--- config.mk ---
export PLATFORM = ihp-sg13g2
export DESIGN_NAME = bus_arbiter
export DESIGN_NICKNAME = d
export VERILOG_FILES = /design/src/rtl/bus_arbiter.sv
export SDC_FILE = /design/constraint.sdc
export NUM_CORES = 1
export LEC_CHECK = 0
export BUFFER_PORTS_ARGS = -buffer_cell sg13g2_buf_2
export CAP_MARGIN = 25
export CORE_ASPECT_RATIO = 0.75
export CORE_MARGIN = 18
export CORE_UTILIZATION = 25
export CTS_BUF_LIST = sg13g2_buf_2 sg13g2_buf_4 sg13g2_buf_8
export DETAILED_ROUTE_END_ITERATION = 7
export HOLD_SLACK_MARGIN = 0.08
export PLACE_DENSITY = 0.4
export REMOVE_ABC_BUFFERS = 1
export SLEW_MARGIN = 20
export SYNTH_ARGS = -nofsm -noshare
export SYNTH_HDL_FRONTEND = slang
export SYNTH_SLANG_ARGS = --single-unit
--- constraint.sdc ---
create_clock -name clk -period 2.65 [get_ports clk]
set_input_delay 0.1325 -clock clk [delete_from_list [all_inputs] [get_ports clk]]
set_output_delay 0.1325 -clock clk [all_outputs]
set_load 0.02 [all_outputs]
--- src/rtl/bus_arbiter.sv ---
// Round-robin bus arbiter with hold limit and dead turnaround cycles.
// All outputs are registered; drive_en is one-hot or zero.
module bus_arbiter #(
  parameter int NREQ     = 4,
  parameter int MAX_HOLD = 8,
  parameter int TURN_CYC = 1
) (
  input  logic            clk,
  input  logic            rst,
  input  logic [NREQ-1:0] req,
  output logic [NREQ-1:0] drive_en,
  output logic [2:0]      owner_id,
  output logic            grant_valid,
  output logic            timeout
);

  typedef enum logic [1:0] {
    IDLE,
    GRANT,
    TURN
  } state_t;

  localparam logic [7:0]      HOLD_MAX  = 8'(MAX_HOLD);
  localparam logic [3:0]      TURN_LAST = 4'(TURN_CYC);
  localparam logic [NREQ-1:0] ONE       = NREQ'(1);
  localparam logic [2:0]      LAST_RST  = 3'(NREQ - 1);

  state_t          state_q, state_d;
  logic [NREQ-1:0] drive_en_q, drive_en_d;
  logic [2:0]      owner_q, owner_d;
  logic [2:0]      last_q, last_d;
  logic            gv_q, gv_d;
  logic            to_q, to_d;
  logic [7:0]      hold_q, hold_d;
  logic [3:0]      turn_q, turn_d;

  logic [2:0]      win_c;
  logic            found_c;
  int              idx_c;
  logic            own_req_c;
  logic            arb_c;

  // Search upward from last_owner+1 so the previous owner ranks last.
  always_comb begin
    win_c   = last_q;
    found_c = 1'b0;
    idx_c   = 0;
    for (int i = 1; i <= NREQ; i++) begin
      idx_c = int'(last_q) + i;
      if (idx_c >= NREQ) idx_c = idx_c - NREQ;
      if (!found_c && (((req >> idx_c) & ONE) != '0)) begin
        found_c = 1'b1;
        win_c   = 3'(idx_c);
      end
    end
  end

  assign own_req_c = |(req & drive_en_q);
  assign arb_c     = (state_q == IDLE) ||
                     ((state_q == TURN) && (turn_q == TURN_LAST));

  always_comb begin
    state_d    = state_q;
    drive_en_d = drive_en_q;
    owner_d    = owner_q;
    last_d     = last_q;
    gv_d       = gv_q;
    to_d       = 1'b0;
    hold_d     = hold_q;
    turn_d     = turn_q;

    unique case (state_q)
      IDLE: ;
      GRANT: begin
        if (!own_req_c || (hold_q == HOLD_MAX)) begin
          // A release wins over a simultaneous hold expiry.
          to_d       = own_req_c;
          state_d    = TURN;
          drive_en_d = '0;
          gv_d       = 1'b0;
          hold_d     = 8'd0;
          turn_d     = 4'd1;
        end else begin
          hold_d = hold_q + 8'd1;
        end
      end
      TURN: begin
        if (turn_q != TURN_LAST) turn_d = turn_q + 4'd1;
      end
      default: state_d = IDLE;
    endcase

    if (arb_c) begin
      if (found_c) begin
        state_d    = GRANT;
        drive_en_d = ONE << win_c;
        owner_d    = win_c;
        last_d     = win_c;
        gv_d       = 1'b1;
        hold_d     = 8'd1;
        turn_d     = 4'd0;
      end else if (state_q == TURN) begin
        state_d = IDLE;
        turn_d  = 4'd0;
      end
    end
  end

  always_ff @(posedge clk) begin
    if (rst) begin
      state_q    <= IDLE;
      drive_en_q <= '0;
      owner_q    <= 3'd0;
      last_q     <= LAST_RST;
      gv_q       <= 1'b0;
      to_q       <= 1'b0;
      hold_q     <= 8'd0;
      turn_q     <= 4'd0;
    end else begin
      state_q    <= state_d;
      drive_en_q <= drive_en_d;
      owner_q    <= owner_d;
      last_q     <= last_d;
      gv_q       <= gv_d;
      to_q       <= to_d;
      hold_q     <= hold_d;
      turn_q     <= turn_d;
    end
  end

  assign drive_en    = drive_en_q;
  assign owner_id    = owner_q;
  assign grant_valid = gv_q;
  assign timeout     = to_q;

endmodule

# Word level (Yosys, flattened, before mapping)
# Cells that the tools add are included.
[totals]
rom_bits = 0
output_inout_bits = 9
latchBits = 0
wordCells = 85
memories = 0
input_bits = 6
register_bits = 26
mem_bits_rw = 0
[classes]
mul = 0
reduce_logical = 15
n_lt_le_gt_ge = 4
n_addsub = 10
shifts = 5
bitwise_logic = 3
eq_ne = 5
muxes = 35
div_mod_pow = 0
[op_table]
columns = ["op", "count"]
rows = [
  ["$mux 32", 4],
  ["$shr 4x32->1", 4],
  ["$mux 4", 9],
  ["$mux 8", 4],
  ["$sub 4x3->5 const B", 4],
  ["$ge 4x3->1 const B", 4],
  ["$mux 3", 4],
  ["$add 3x2->4 const B", 2],
  ["$add 8x1->8 const B", 1],
  ["$eq 8x4->1 const B", 1],
  ["$mux 1", 8],
  ["$mux 2", 4],
  ["$pmux 4 s2", 1],
  ["$add 3x1->4 const B", 1],
  ["$add 3x3->4 const B", 1],
  ["$add 4x1->4 const B", 1],
  ["$and 4x4->4", 1],
  ["$eq 4x1->1 const B", 1],
  ["$logic_and 1x1->1", 4],
  ["$logic_not 1->1", 4],
  ["$ne 4x1->1 const B", 1],
  ["$pmux 2 s2", 1],
  ["$reduce_or 4->1", 1],
  ["$shl 1x3->4 const A", 1],
  ["other kinds (8)", 10],
]

# Longest topological paths before layout
[logic_depth]
depth_word = 17
depth_mapped = 8
depth_no_buf = 6

# Worst setup path after synthesis
# OpenSTA, ideal clock, no wires.
[synth_timing]
path_type = "register to register"
start = "register last_q[1]"
end = "register drive_en_q[2] (netlist: drive_en[2])"
setup_ps = 131
required_ps = 2519
n_path_buf = 2
arrival_ps = 1071
path_stages_with_launch = 9
setup_slack_ps = 1449
path_cell_list = "dfrbpq_1 -> buf_16 -> mux2_2 -> a22oi_1 -> nor2b_2 -> a21o_2 -> buf_8 -> nand4_1 -> o21ai_1"
[synth_between]
elab_chain_cells = 17
elab_cells_between_ends = 37
cone_classes = "add/sub: 8; order compare: 4; shift: 5; mux: 14; reduce/logical: 6"
[synth_lines]
columns = ["element", "line", "source"]
rows = [
  ["start: declaration", "31", "logic [2:0] last_q, last_d;"],
  ["start signal: assignment", "123", "last_q <= last_d;"],
  ["$add 3x1->4", "49", "idx_c = int'(last_q) + i;"],
  ["$sub 4x3->5 / $ge 4x3->1 (equally long branches)", "50", "if (idx_c >= NREQ) idx_c = idx_c - NREQ;"],
  ["$mux 32", "50", ""],
  ["$shr 4x32->1", "51", "if (!found_c && (((req >> idx_c) & ONE) != '0)) begin"],
  ["$mux 1", "51", ""],
  ["$logic_not 1->1", "51", ""],
  ["$logic_and 1x1->1", "51", ""],
  ["$mux 1", "51", ""],
  ["$logic_not 1->1", "51", ""],
  ["$logic_and 1x1->1", "51", ""],
  ["$mux 1", "51", ""],
  ["$logic_not 1->1", "51", ""],
  ["$logic_and 1x1->1", "51", ""],
  ["$mux 3", "51", ""],
  ["$shl 1x3->4", "96", "drive_en_d = ONE << win_c;"],
  ["$mux 4 (*)", "94", "if (found_c) begin"],
  ["$mux 4 (*)", "93", "if (arb_c) begin"],
  ["end signal: assignment", "121", "drive_en_q <= drive_en_d;"],
  ["end: declaration", "29", "logic [NREQ-1:0] drive_en_q, drive_en_d;"],
]
# Every way passes the cells marked *; elsewhere a longest branch is shown, timed or not.
# A chain may end at the register's enable or synchronous reset.

# Worst setup path after layout
[layout_timing]
start = "register last_q[1]"
end = "register hold_q[4]"
[layout_between]
elab_chain_cells = 16
elab_cells_between_ends = 32
cone_classes = "add/sub: 8; order compare: 4; shift: 4; mux: 10; reduce/logical: 6"
[layout_lines]
columns = ["element", "line", "source"]
rows = [
  ["$add 3x1->4", "49", ""],
  ["$sub 4x3->5 / $ge 4x3->1 (equally long branches)", "50", ""],
  ["$mux 32", "50", ""],
  ["$shr 4x32->1", "51", ""],
  ["$mux 1", "51", ""],
  ["$logic_not 1->1", "51", ""],
  ["$logic_and 1x1->1", "51", ""],
  ["$mux 1", "51", ""],
  ["$logic_not 1->1", "51", ""],
  ["$logic_and 1x1->1", "51", ""],
  ["$mux 1", "51", ""],
  ["$logic_not 1->1", "51", ""],
  ["$logic_and 1x1->1", "51", ""],
  ["$mux 1 (*)", "51", ""],
  ["$mux 8 (*)", "94", ""],
  ["$mux 8 (*)", "93", ""],
  ["end signal: assignment", "126", "hold_q <= hold_d;"],
  ["end: declaration", "34", "logic [7:0] hold_q, hold_d;"],
]
# Marks and branches as above.

==> results.yml <==
run_status:
  status: "finished, final reports clean"
global_route:
  grt_use_total: 0.03437
  grt.overflow.total: 0
  grt_max_degree: 9
  grt_pass1_vias: 1319
  antenna_found_initial: 0
  grt_pass1_wl_um: 7632
timing:
  period_needed_ns: 1.592
  tightest_slew_ns: 0.2853
  timing.slew.headroom: 0.8862
  tns_ns: 0
  finalClockSkew_ns: 0.003289
  setup_viol: 0
  rsz0062_at_grt: "false"
  drv_fanout: 0
  fmax_mhz: 628.3
  hold_violations: 0
  drv_slew: 0
  finalCritPeriodShare: 0.6006
critical_path:
  crit_type: "reg -> reg"
  critPathArrivalTime_ns: 1.65
  worstPathRequired_ns: 2.71
  crit_fanout: 8
  worst_setup_path_end_kind: "flop"
  start_kind: "flop"
place:
  hpwlAfterDp_um: 3704
  post-place-cells: 206
  dpl-instance-area_um2: 2901
  io_buffers: 14
  routabilityCongestion: 0.4456
logic_synthesis:
  synth-seq-cells: 25
  syn-cell-area_um2: 2665
  synth_most_common_cell: "dfrbpq_1"
  ys_warn_count: 1
  synth.area.top_cells: "dfrbpq_1 46%, o21ai_1 4.8%, a21oi_1 4.1%"
  synthTopCellsByCount: "25 x dfrbpq_1, 14 x o21ai_1, 12 x a21oi_1, 12 x nor2_1, 11 x inv_1"
  synth.distinct_cells: 33
  postSynthAreaPerCell_um2: 15.96
  synth_largest_area_cell: "dfrbpq_1"
  ys_seq_area_frac: 0.4595
  synth.top_cell.area_share: 0.4595
  synth_cells: 167
  synthFlopType: "dfrbpq_1"
flow_run:
  maxCapViolations: 0
cells_and_area:
  finalInstanceArea_um2: 2990
  final_nets: 219
  fin_cells: 214
  n_antenna_cell: 0
  fill_cells: 718
  syn2layout_area_growth_pct: 12.19
  drive_gt1_frac: 0.1168
power_and_ir_drop:
  p_per_area_nw_per_um2: 430.6
  vdd_drop_max_v: 0.002738
  power_w: 0.001288
  p_leak_nw: 461.4
route:
  wire_per_inst_um: 22.14
  routed_wl_um: 4739
  drtIter0Drc: 57
  drc: 0
  via_count: 1219
  drt-metal2-wl_um: 2265
  dr_wl_metal4_um: 25
  dr.pass1.iters: 4
  via_per_inst: 5.696
  drtAntennaViolNets: 0
  wl_metal3_um: 2448
cts:
  postCtsHoldBufs: 0
  cts_tree: "done"
  h-tree-depth: 2
  clk_pin_slew_ns: 0.05
  clock-root-buffer: "buf_4"
  cts_setup_buffers: 0
  clockBufferDepth: 2
  cts_made_buffers: 5
  clk_latency_ns: 0.19
  cts_resized: 0
  clkSinkCount: 25
min_path:
  hold_class: "in -> reg"
floorplanning:
  core_um2: 10310
  initial_core_util: 0.2586
  pin_count: 15
  rows: 23
  die_area_um2: 19470
  die_w_um: 155.2
  taps: 0
  die_h_um: 125.4
-- per-layer routing --
layer / up-vias / track usage / part of all wire
Metal1: 668 / - / -
Metal2: 546 / 0.07070 / 0.48
Metal3: 5 / 0.06675 / 0.52
Metal4: 0 / 0 / 0.0053
Metal5: - / 0 / 0
-- through the flow --
step	setup WS, ns	hold slack (ns)	utilization
after floorplan	1.365	0.1852	-
after global placement	1.048	0.2940	0.2815
after detailed placement	1.060	0.2920	0.2815
after CTS	1.042	0.1730	0.2901
after global routing	0.8871	0.1923	0.2901
final	1.058	0.1829	0.2901
-- path summary, 6_finish.rpt --
| kind | startpoint | to | slack [ns] | cells past startpoint |
|---|---|---|---|---|
| worst min register to register | grant_valid | grant_valid | 0.31 | 2 |
| worst min-delay path | rst | drive_en[0] | 0.18 | 4 |
| worst max-delay path | last_q[1] | hold_q[4] | 1.06 | 8 |
| worst max register to register | last_q[1] | hold_q[4] | 1.06 | 8 |
-- logic make-up after synthesis --
family	share of synthesized area
AOI/OAI and AO/OA	0.1443
other	0.002723
muxes	0.02179
DFF	0.4595
buffers and inverters	0.06876
and+or+nand+nor	0.2594
xor gates and xnor gates	0.04357
-- where the power goes --
group | internal [W] | switching, W | total (W)
Sequential | 0.000626 | 0.0000562 | 0.000682
Clock | 0.0000733 | 0.0000850 | 0.000159
Combinational | 0.000181 | 0.000266 | 0.000447
Total | 0.000880 | 0.000407 | 0.00129
-- placed cells by master, fill, tap and decap left out, types with 6 or more instances in the layout --
cell type,count
dfrbpq_1,25
tiehi,25
o21ai_1,14
inv_1,14
buf_2,14
a21oi_1,12
nor2_1,12
nand2_1,10
nand3_1,8
nor2b_1,7
nand4_1,7
buf_1,7
and2_1,6
-- worst max-delay path, cell delays in order, from the launching register on --
cell      delay, ns
dfrbpq_1       0.22
buf_1          0.16
inv_1          0.10
or4_1          0.23
nand3_1        0.09
a21o_2         0.16
buf_1          0.13
nand3_1        0.27
nor2_1         0.10
-- sequential cells by signal, indices dropped and copies added (netlist names) --
register / cells
drive_en: 4
grant_valid: 1
owner_id: 3
turn_q: 4
hold_q: 8
state_q: 2
last_q: 2
timeout: 1
-- cell type report --
cell class,count,area [µm²],area share
clock buffers,5,72.58,0.02427
inverters,12,67.13,0.02245
clock inverters,3,16.33,0.005461
tie cells,25,181.4,0.06068
multi-input cells,123,1250,0.4181
repair buffers,21,177.8,0.05947
flip-flops and latches,25,1225,0.4096
(Power assumes the default switching activity.)
